[src/rtl/demux_fifo.sv]
`default_nettype none
// ============================================================================
// Module      : demux_fifo
// Description : Shared in-order FIFO that fans one id-tagged valid/ready
//               stream out to NUM_DST valid/ready consumers.
// Revision    : 1.0 - initial release
// ============================================================================
module demux_fifo #(
  parameter int DATA_WIDTH = 32,
  parameter int NUM_DST    = 3,
  parameter int ID_WIDTH   = 2,
  parameter int DEPTH      = 4
) (
  input  logic                       clk,
  input  logic                       rst,
  input  logic                       soft_rst,
  input  logic                       src_vld,
  output logic                       src_rdy,
  input  logic [ID_WIDTH-1:0]        src_id,
  input  logic [DATA_WIDTH-1:0]      src_data,
  output logic [NUM_DST-1:0]         dst_vld,
  input  logic [NUM_DST-1:0]         dst_rdy,
  output logic [DATA_WIDTH-1:0]      dst_data,
  output logic [$clog2(DEPTH):0]     count,
  output logic                       drop_err
);

  localparam int AW = $clog2(DEPTH);
  localparam logic [AW:0]       c_PTR_ONE = (AW+1)'(1);
  localparam logic [ID_WIDTH:0] c_NUM_DST = (ID_WIDTH+1)'(NUM_DST);

  logic [ID_WIDTH-1:0]   r_mem_id   [DEPTH];
  logic [DATA_WIDTH-1:0] r_mem_data [DEPTH];
  logic [AW:0]           r_wr_ptr;
  logic [AW:0]           r_rd_ptr;
  logic                  r_drop_err;

  logic                  w_empty;
  logic                  w_full;
  logic                  w_src_hsk;
  logic                  w_legal;
  logic                  w_push;
  logic                  w_pop;
  logic [ID_WIDTH-1:0]   w_head_id;

  // Extra wrap bit distinguishes full from empty when index bits match.
  assign w_empty   = (r_wr_ptr == r_rd_ptr);
  assign w_full    = (r_wr_ptr[AW-1:0] == r_rd_ptr[AW-1:0]) &&
                     (r_wr_ptr[AW] != r_rd_ptr[AW]);
  assign src_rdy   = ~w_full;
  assign w_src_hsk = src_vld & ~w_full;
  assign w_legal   = ({1'b0, src_id} < c_NUM_DST);
  assign w_push    = w_src_hsk & w_legal;
  assign w_head_id = r_mem_id[r_rd_ptr[AW-1:0]];
  assign w_pop     = |(dst_vld & dst_rdy);

  generate
    for (genvar g = 0; g < NUM_DST; g++) begin : g_dst
      assign dst_vld[g] = ~w_empty & (w_head_id == ID_WIDTH'(g));
    end
  endgenerate

  assign dst_data = w_empty ? '0 : r_mem_data[r_rd_ptr[AW-1:0]];
  assign count    = r_wr_ptr - r_rd_ptr;
  assign drop_err = r_drop_err;

  always_ff @(posedge clk) begin
    if (rst || soft_rst) begin
      r_wr_ptr   <= '0;
      r_rd_ptr   <= '0;
      r_drop_err <= 1'b0;
      for (int i = 0; i < DEPTH; i++) begin
        r_mem_id[i]   <= '0;
        r_mem_data[i] <= '0;
      end
    end else begin
      // Illegal-id beats are consumed from the source but never stored.
      r_drop_err <= w_src_hsk & ~w_legal;
      if (w_push) begin
        r_mem_id[r_wr_ptr[AW-1:0]]   <= src_id;
        r_mem_data[r_wr_ptr[AW-1:0]] <= src_data;
        r_wr_ptr                     <= r_wr_ptr + c_PTR_ONE;
      end
      if (w_pop) begin
        r_rd_ptr <= r_rd_ptr + c_PTR_ONE;
      end
    end
  end

endmodule
`default_nettype wire
[config.mk]
export PLATFORM = asap7
export DESIGN_NAME = demux_fifo
export DESIGN_NICKNAME = d
export VERILOG_FILES = /design/src/rtl/demux_fifo.sv
export SDC_FILE = /design/constraint.sdc
export NUM_CORES = 1
export LEC_CHECK = 0
export BUFFER_PORTS_ARGS = -buffer_cell BUFx3_ASAP7_75t_R
export CORE_MARGIN = 0.5
export CORE_UTILIZATION = 39
export CORNER = TC
export CTS_CLUSTER_DIAMETER = 40
export DETAILED_ROUTE_END_ITERATION = 6
export GPL_TIMING_DRIVEN = 0
export SYNTH_ARGS = -nofsm -noshare
export SYNTH_HDL_FRONTEND = slang
export SYNTH_SLANG_ARGS = --single-unit
[constraint.sdc]
# times in ps, capacitances in fF
create_clock -name clk -period 285 [get_ports clk]
set_input_delay 28.5 -clock clk [delete_from_list [all_inputs] [get_ports clk]]
set_output_delay 28.5 -clock clk [all_outputs]
set_load 10 [all_outputs]
==> run metrics, run 1 <==
DIE AREA=between 200 and 300 sq um; Cell Int Power=between 1 and 1.5 mW; Synth Instances=813; part of the power in registers=a little under half; YS warnings=1; Syn Nets=approximately 860; Die Span Y=17.0 microns; Logic pwr share=under 10%; Final Core Density=a little over half; Synth area leader=DFFHQNx1; first-pass GRT wire length=between 3000 and 4000 microns; num rows=59; gr ovfl total=0; Initial Utilization=approximately two fifths; Crit path largest cell delay=between 50 and 60 ps; Final #Nets=approximately 1100; total CTS buffers=17; Area growth, synth to finish=33.4%; Lkg Pwr=164 nW; CP Capture Type=output pin; switching share of power=23.3%; #FFs+latches synth=145; Clock Latency Late Sink=between 80 and 90 ps; Reg2Reg Setup Slack=-51 ps; clk_skew=approximately 5.7 ps; CTS tree=built; Max Cap Viol=0; outcome=finished, violations left; Period minus WS final=~350 ps; clock network power share=between 40% and 50%; Final Cell Area=~130 sq um; share of cells above drive strength 1=47.7%; post-detailed-route count of antenna-violating nets=0; Detail Placement HPWL=around 1600 microns; total power=1.31 mW; violated checks=setup timing; Total Wirelength=between 2000 and 3000 microns; Final period util=121%; worst hold path type=primary input to register; Distinct cells, synth=28; routability cong.=approximately 0.55; H-tree Lvls=4; worst setup path class=register to output pin; crit path max-delay cell type=DFFHQNx1; sequential share of the synthesized area=a little over two fifths; total global-route track usage=between 10 and 15%; cell family with most CP delay=buffers and inverters; simple-gate share of the synthesized area=18.6%; largest family of logic cells by synthesized area=compound AO/OA/AOI/OAI gates; clock sinks=about 150; Worst Path Arrival=around 320 ps; crit-path cells=BUFx6f, BUFx12f, BUFx12f, NAND2x1, OA211x2, OA21x2, BUFx6f; routed vias=~8200; 1st-iter DRT viols=164; critical path buffer and inverter count=4; Max Fclk=just under 3000 MHz; VDD IR max=4.40 mV; Placed Area=~110 sq um; CP Data Required Time=between 200 and 300 ps; vias per cell=7.00; relative slew slack=78.9%; post-synthesis compound-gate area fraction=25.6%; n_diodes=0; Area contributors post-synth=DFFHQNx1 42%, AND3x1 9.4%, OA211x2 8.1%, NAND2x1 6.4%, INVx1 6.3%; syn_area_per_cell=0.123 sq um; CP Max Fanout=10; Synth top area share=a little over two fifths; vias in the first global route=around 7400; Slew @ Worst Pin=67.4 ps; Post-Syn Area=between 90 and 100 sq um; final setup fails=around 180; CORE AREA=about 250 sq um; Final Hold Vio Count=0; Power Density=9890 nW/um^2; IO Count=81; Max clock buf depth=2; Adder-Cell Fraction of Synth Area=0.205%; Pre-Repair DR Iteration Count=4; startpoint types=register; DRC=0; Switch Pwr=slightly above 300 uW; post-synthesis xor/xnor area fraction=under 10%; Root Buffer=BUFx4; CTS clk-pin slew, worst paths=roughly 16 ps; unrepaired setup endpoints after global routing=true; Place WS=-65.1 ps; Port Buffers=80; Die Wd=17.0 microns; routed length per instance=~2.2 microns; largest net degree at the start of global routing=17; final worst slack=-60.8 ps; Max Slew Vio Count=0
==> metal layers <==
metal	vias up	wire length (microns)	GRT usage (%)
M4	87	216	2.34
M6	0	0	0
M2	4443	1100	27.6
M3	491	1250	22.1
M7	-	0	0
M1	3206	-	-
M5	2	66	2.90
==> final cells by class <==
class | instances | area, sq um
fill | 1358 | 121
multi-input combinational | 461 | 46.3
sequential | 145 | 42.3
timing repair buffer | 213 | 21.2
buffer | 63 | 8.14
inverter | 145 | 6.43
clock buffer | 25 | 4.52
tap | 118 | 3.44
clock inverter | 6 | 0.525
==> tightest hold or removal path: stages <==
cell and delay [ps]:
BUFx2 15, BUFx3 16, BUFx2 21, AO32x1 21
==> layout by cell type, fill, tap and decap left out, types with 3 or more instances in the layout <==
cell / instances
AND2x2: 6
AND3x1: 106
AND4x2: 3
AO21x1: 46
AO21x2: 60
AO32x1: 34
BUFx10: 20
BUFx12f: 10
BUFx2: 107
BUFx3: 73
BUFx4f: 8
BUFx6f: 82
DFFHQNx1: 143
INVx1: 142
INVx3: 3
INVx5: 4
NAND2x1: 71
NAND2x2: 6
NOR2x1: 5
OA211x2: 69
OA21x2: 32
OR3x2: 3
XNOR2x2: 4
XOR2x2: 5
==> flip-flops by register name (all words and copies together), names as in the netlist, named ones only <==
name        cells
r_mem_id        8
r_rd_ptr        3
r_wr_ptr        3
r_mem_data    128
drop_err        1
==> synth_stat cells, drive strengths merged <==
library cell    n
AND2            8
XOR2            5
NAND2          75
XNOR2           4
OR3             5
AO21          106
AND4            3
AND3          107
OAI21           1
NOR3            1
NOR2            5
OA21           32
AO32           34
OR2             2
BUF            64
OA211          69
OR4             1
INV           145
FA              1
DFFHQN        145
==> cell families after synthesis <==
kind of cell | count (synthesis)
and+or+nand+nor | 207
adders and majority gates | 1
xor gates and xnor gates | 9
DFF | 145
AOI/OAI and AO/OA | 242
buffers and inverters | 209
==> final timing paths <==
path	startpoint	to	depth (start not counted)
max	register	dst_data[19]	7
min	src_data[4]	r_mem_data[3][4]$_DFFE_PP_	4
min reg2reg	r_mem_data[3][3]$_DFFE_PP_	r_mem_data[3][3]$_DFFE_PP_	2
max reg2reg	r_wr_ptr[2]$_SDFFE_PP0P_	r_mem_data[0][9]$_SDFFCE_PN0P_	9
==> power by group through the flow <==
stage               Sequential (mW)  Clock (mW)  Combinational (mW)
floorplan                     0.638           0              0.0590
global placement              0.638           0              0.0932
detailed placement            0.638           0              0.0931
CTS                           0.619       0.574               0.124
global route                  0.618       0.594               0.131
finish                        0.618       0.570               0.126
==> timing repair <==
action	in CTS	in global routing
setup buffers	34	4
endpoints found under the hold margin	137	9
resized for setup	217	8
hold buffers	76	7
pin swaps	84	29
gates cloned	19	0
endpoints found under the setup margin	177	182
==> per-stage QoR <==
stage / std cells / hold slack [ps] / TNS [ps]
floorplan: 813 / 31.7 / -8487
global placement: 1011 / 55.1 / -5814
detailed placement: 1011 / 55.3 / -5761
CTS: 1170 / 0.618 / -7196
global route: 1176 / 0.179 / -8900
finish: 1176 / 4.16 / -7527
Power figures use the tool's default switching activity.
==> run 2, diff against run 1 <==
--- a/config.mk
+++ b/config.mk
@@ -12,6 +12,7 @@
 export CTS_CLUSTER_DIAMETER = 40
 export DETAILED_ROUTE_END_ITERATION = 6
 export GPL_TIMING_DRIVEN = 0
+export RECOVER_POWER = 50
 export SYNTH_ARGS = -nofsm -noshare
 export SYNTH_HDL_FRONTEND = slang
 export SYNTH_SLANG_ARGS = --single-unit
==> run metrics, run 2 (same netlist as run 1, synthesis figures left out) <==
worst hold path type=primary input to register; CP Capture Type=output pin; M4 wire len=between 200 and 250 microns; Pre-Repair DR Iteration Count=4; routability cong.=approximately 0.55; M3 Track Usage GR=roughly 22%; layer with the highest usage=M2; M2 GRT Util=27.6%; IO Count=just over 80; part of the power in registers=approximately 47%; vias in the first global route=7373; CP Data Required Time=around 260 ps; unrepaired setup endpoints after global routing=true; Max Fclk=2890 MHz; num rows=~60; final worst slack=-60.8 ps; Max clock buf depth=2; clock sinks=around 150; Max Cap Viol=0; violated checks=setup timing; filler cell count=1359; Initial Utilization=39.3%; Die Span Y=between 15 and 20 microns; Die Wd=17.0 microns; n_diodes=0; Max Slew Vio Count=0; worst setup path class=register to output pin; post-detailed-route count of antenna-violating nets=0; Root Buffer=BUFx4; relative slew slack=78.9%; Final period util=121%; DIE AREA=approximately 290 sq um; most frequent cells in the layout=143 x DFFHQNx1, 142 x INVx1, 108 x BUFx2; CTS clk-pin slew, worst paths=16 ps; Clock Latency Late Sink=84 ps; Final Hold Vio Count=0; total power=1.31 mW; Lkg Pwr=164 nW; biggest regs=r_mem_data (128), r_mem_id (8); Detail Placement HPWL=roughly 1600 microns; outcome=finished, violations left; first-pass GRT wire length=slightly below 4000 microns; total global-route track usage=about 11%; 1st-iter DRT viols=about 160; routed length per instance=~2.2 microns; Slew @ Worst Pin=around 67 ps; total CTS buffers=17; switching share of power=between 20% and 30%; Cell Int Power=1.01 mW; clk_skew=around 5.7 ps; DRC=0; Switch Pwr=approximately 300 uW; largest net degree at the start of global routing=17; CORE AREA=254 sq um; Port Buffers=80; Period minus WS final=roughly 350 ps; Place WS=-65.1 ps; M4 usage=under 10%; Largest register FFs=between 100 and 150; CP Max Fanout=10; routed vias=a little over 8000; Final #Nets=around 1100; Worst Path Arrival=about 320 ps; commonest non-fill, non-tap cell in the layout=DFFHQNx1; WL M3=between 1000 and 1500 microns; wl on M2=1100 microns; Logic pwr share=9.6%; clock network power share=between 40% and 50%; H-tree Lvls=4; gr ovfl total=0; VDD IR max=around 4.4 mV; CTS tree=built; startpoint types=register; Area growth, synth to finish=33.4%; Power Density=~10000 nW/um^2; final setup fails=about 180; share of cells above drive strength 1=47.7%; Most flops, register=r_mem_data; vias per cell=7.00; Total Wirelength=~2600 microns
## run 2: changes by cell type in the layout (fill, tap and decap cells not counted)
cell,before,now
BUFx2,107,108
BUFx3,73,72
## run 2: final timing paths
check	startpoint	end	slack [ps]	cells after the start
setup / recovery	register	dst_data[19]	-61	7
hold / removal	src_data[4]	r_mem_data[3][4]$_DFFE_PP_	4	4
setup reg to reg	r_wr_ptr[2]$_SDFFE_PP0P_	r_mem_data[0][9]$_SDFFCE_PN0P_	-51	9
hold reg to reg	r_mem_data[3][3]$_DFFE_PP_	r_mem_data[3][3]$_DFFE_PP_	67	2
## run 2: worst max-delay path: stages (launching register included)
cell	delay, ps
DFFHQNx1	59
BUFx6f	27
BUFx12f	23
BUFx12f	22
NAND2x1	9
OA211x2	36
OA21x2	27
BUFx6f	24
## run 2: final cells by class
type	instances	area [sq um]	area share [%]
clock inverters	6	0.525	0.395
plain buffers	63	8.14	6.12
clock buffers	25	4.52	3.40
repair buffers	213	21.2	16.0
well taps	118	3.44	2.59
inverters	145	6.43	4.84
flip-flops and latches	145	42.3	31.8
multi-input cells	461	46.3	34.8
## run 2: through the flow
stage	util (%)	TNS (ps)	hold slack (ps)	cell area, sq um	instances
3_3_place_gp	43.4	-5814	55.1	110	1011
3_5_place_dp	43.4	-5761	55.3	110	1011
2_1_floorplan	-	-8487	31.7	99.8	813
4_1_cts	52.2	-7196	0.618	132	1170
6_report	52.4	-7527	4.16	133	1176
5_1_grt	52.4	-8900	0.179	133	1176
## run 2: layer usage
metal / vias to the layer above / share of wire (%)
M1: 3206 / -
M2: 4443 / 42
M3: 491 / 47
M4: 87 / 8.2
M5: 2 / 2.5
M6: 0 / 0
M7: - / 0
## run 2: timing repair
item                                    CTS  global route
gates cloned                             19             0
endpoints found under the setup margin  177           182
setup buffers                            34             4
resized for setup                       217             8
pin swaps                                84            29
hold buffers                             76             7
endpoints found under the hold margin   137             9
## run 2: power by group through the flow
stage                     sequential (mW)  combinational [mW]  clock, mW
after CTS                           0.619               0.124      0.574
after floorplan                     0.638              0.0590          0
final                               0.618               0.126      0.570
after global placement              0.638              0.0932          0
after detailed placement            0.638              0.0931          0
after global routing                0.618               0.131      0.594
==> run 3, diff against run 2 <==
--- a/config.mk
+++ b/config.mk
@@ -7,7 +7,7 @@
 export LEC_CHECK = 0
 export BUFFER_PORTS_ARGS = -buffer_cell BUFx3_ASAP7_75t_R
 export CORE_MARGIN = 0.5
-export CORE_UTILIZATION = 39
+export CORE_UTILIZATION = 37
 export CORNER = TC
 export CTS_CLUSTER_DIAMETER = 40
 export DETAILED_ROUTE_END_ITERATION = 6
@@ -16,3 +16,4 @@
 export SYNTH_ARGS = -nofsm -noshare
 export SYNTH_HDL_FRONTEND = slang
 export SYNTH_SLANG_ARGS = --single-unit
+export TNS_END_PERCENT = 20
==> constraint.sdc (replaced) <==
# times in ps, capacitances in fF
create_clock -name clk -period 340 [get_ports clk]
set_input_delay 34 -clock clk [delete_from_list [all_inputs] [get_ports clk]]
set_output_delay 34 -clock clk [all_outputs]
set_load 10 [all_outputs]
==> run metrics, run 3 (same netlist as run 1, synthesis figures left out) <==
outcome=finished, violations left; violated checks=setup timing; cell mode on critical path=BUFx6f; reg2reg end=r_mem_data[2][1]$_SDFFCE_PN0P_; gr ovfl total=0; vias in the first global route=7066; DRC=0; FF+latch area=roughly 42 sq um; Reg2Reg Setup Slack=-10 ps; largest net degree at the start of global routing=17; unrepaired setup endpoints after global routing=true; CP Data Required Time=between 300 and 400 ps; Power Density=about 9000 nW/um^2; WHS=between 5 and 6 ps; vias per cell=about 7.0; 1st-iter DRT viols=around 180; Logic pwr share=8.2%; Pre-Repair DR Iteration Count=4; DP Cell Count=a little over 1000; num rows=60; Hold Startpoint=src_vld; most frequent cells in the layout=143 x INVx1, 143 x DFFHQNx1, 107 x AND3x1; setup_tns=-648 ps; clk_skew=6.73 ps; VDD IR max=between 3 and 4 mV; clock network power share=a little under half; part of the power in registers=about 44%; DR top layer=M5; Detail Placement HPWL=around 1600 microns; routed vias=7890; biggest regs=r_mem_data (128), r_mem_id (8); CTS clk-pin slew, worst paths=16 ps; WHS Endpoint=r_wr_ptr[1]$_SDFFE_PP0P_; worst reg-to-reg path cell count=9; CP Max Fanout=10; Max clock buf depth=2; Largest register FFs=between 100 and 150; Port Buffers=80; Period minus WS final=352 ps; first-pass GRT wire length=3760 microns; DIE AREA=between 300 and 400 sq um; Cell Int Power=about 920 uW; IO Count=between 80 and 90; M4 wire len=around 200 microns; Most flops, register=r_mem_data; WL M3=around 1200 microns; Max Slew Vio Count=0; worst setup path class=register to output pin; n_diodes=0; wl on M2=around 1000 microns; Slew @ Worst Pin=between 80 and 90 ps; crit path max-delay cell type=DFFHQNx1; routability cong.=approximately 0.57; Initial Utilization=37.6%; switching share of power=a little over a fifth; FF-to-FF Start=r_rd_ptr[2]$_SDFFE_PP0P_; relative slew slack=72.7%; final worst slack=-11.5 ps; H-tree Lvls=4; clock sinks=around 150; total CTS buffers=17; Die Wd=between 15 and 20 microns; Root Buffer=BUFx4; post-detailed-route count of antenna-violating nets=0; total global-route track usage=10.0%; final setup fails=about 120; Worst Path Arrival=~320 ps; startpoint types=register; final std cells w/o fill=between 1000 and 1500; Max Fclk=about 2800 MHz; CORE AREA=roughly 270 sq um; Final Hold Vio Count=0; CTS tree=built; total power=around 1.2 mW; Switch Pwr=~260 uW; Crit path largest cell delay=57 ps; CP Capture Type=output pin; Final period util=103%; worst hold path type=primary input to register; share of cells above drive strength 1=between 40% and 50%; worst hold stages=4; Total Wirelength=between 2000 and 3000 microns; Area growth, synth to finish=28.0%; Die Span Y=17.4 microns; Final #Nets=between 1000 and 1500; filler cell count=1368; crit-path cells=BUFx6f, BUFx6f, BUFx4f, OA211x2, OA21x2, BUFx6f; routed length per instance=roughly 2.2 microns; Clock Latency Late Sink=86 ps; Lkg Pwr=~150 nW; Max Cap Viol=0; area of the multi-input gates=45.6 sq um
run 3: changes by cell type in the layout (fill, tap and decap cells not counted), moves of 3 or more:
cell | before | now
NAND2x2 | 6 | 0
NAND2x1 | 71 | 75
INVx5 | 4 | 1
BUFx2 | 108 | 105
BUFx6f | 82 | 53
BUFx3 | 72 | 61
BUFx24 | 0 | 3
run 3: power groups by stage:
stage,combinational [mW],sequential (mW),clock (mW)
2_1_floorplan,0.0494,0.535,0
3_3_place_gp,0.0782,0.535,0
3_5_place_dp,0.0780,0.535,0
4_1_cts,0.0959,0.519,0.564
5_1_grt,0.101,0.518,0.579
6_report,0.0967,0.518,0.560
run 3: final cells by class:
cell class              instances  share of cell area [%]
clock buffers                  28                    4.58
multi-input cells             459                    35.8
plain buffers                  64                    5.71
repair buffers                168                    12.8
clock inverters                 3                   0.194
well taps                     120                    2.75
inverters                     145                    5.01
flip-flops and latches        145                    33.2
run 3: worst max path at each step:
stage                        startpoint                              to  slack, ps  cells after the start
2_1_floorplan  r_wr_ptr[0]$_SDFFE_PP0P_  r_mem_data[0][0]$_SDFFCE_PN0P_        -14                      8
3_3_place_gp                   register        r_rd_ptr[2]$_SDFFE_PP0P_         -5                      7
3_5_place_dp                   register        r_rd_ptr[2]$_SDFFE_PP0P_         -6                      7
4_1_cts        r_wr_ptr[1]$_SDFFE_PP0P_                     dst_data[1]        -12                      5
5_1_grt                        register                    dst_data[21]        -21                      6
6_report                       register                    dst_data[30]        -12                      6
run 3: routing by layer:
layer,up-vias,global-route usage [%]
M1,3112,-
M2,4263,24.1
M3,449,20.0
M4,66,2.41
M5,0,2.32
M6,0,0
M7,-,0
run 3: critical path: cells and delay by family (launching register included):
family / cells / cell delay, ps
AOI/OAI and AO/OA: 2 / 61
buffers and inverters: 4 / 108
DFF: 1 / 57
run 3: repair_timing:
item	in CTS	in global routing
resized for setup	114	35
hold endpoints to repair	137	1
hold buffers	69	2
setup endpoints to repair	36	94
gates cloned	0	7
pin swaps	1	5
setup buffers	8	2
run 3: stage by stage:
step	worst slack (ps)	util, %	instance area [sq um]
4_1_cts	-12.1	47.3	125
3_5_place_dp	-5.52	41.5	110
5_1_grt	-21.1	48.1	127
2_1_floorplan	-14.0	-	99.6
3_3_place_gp	-5.42	41.5	110
6_report	-11.5	48.1	127
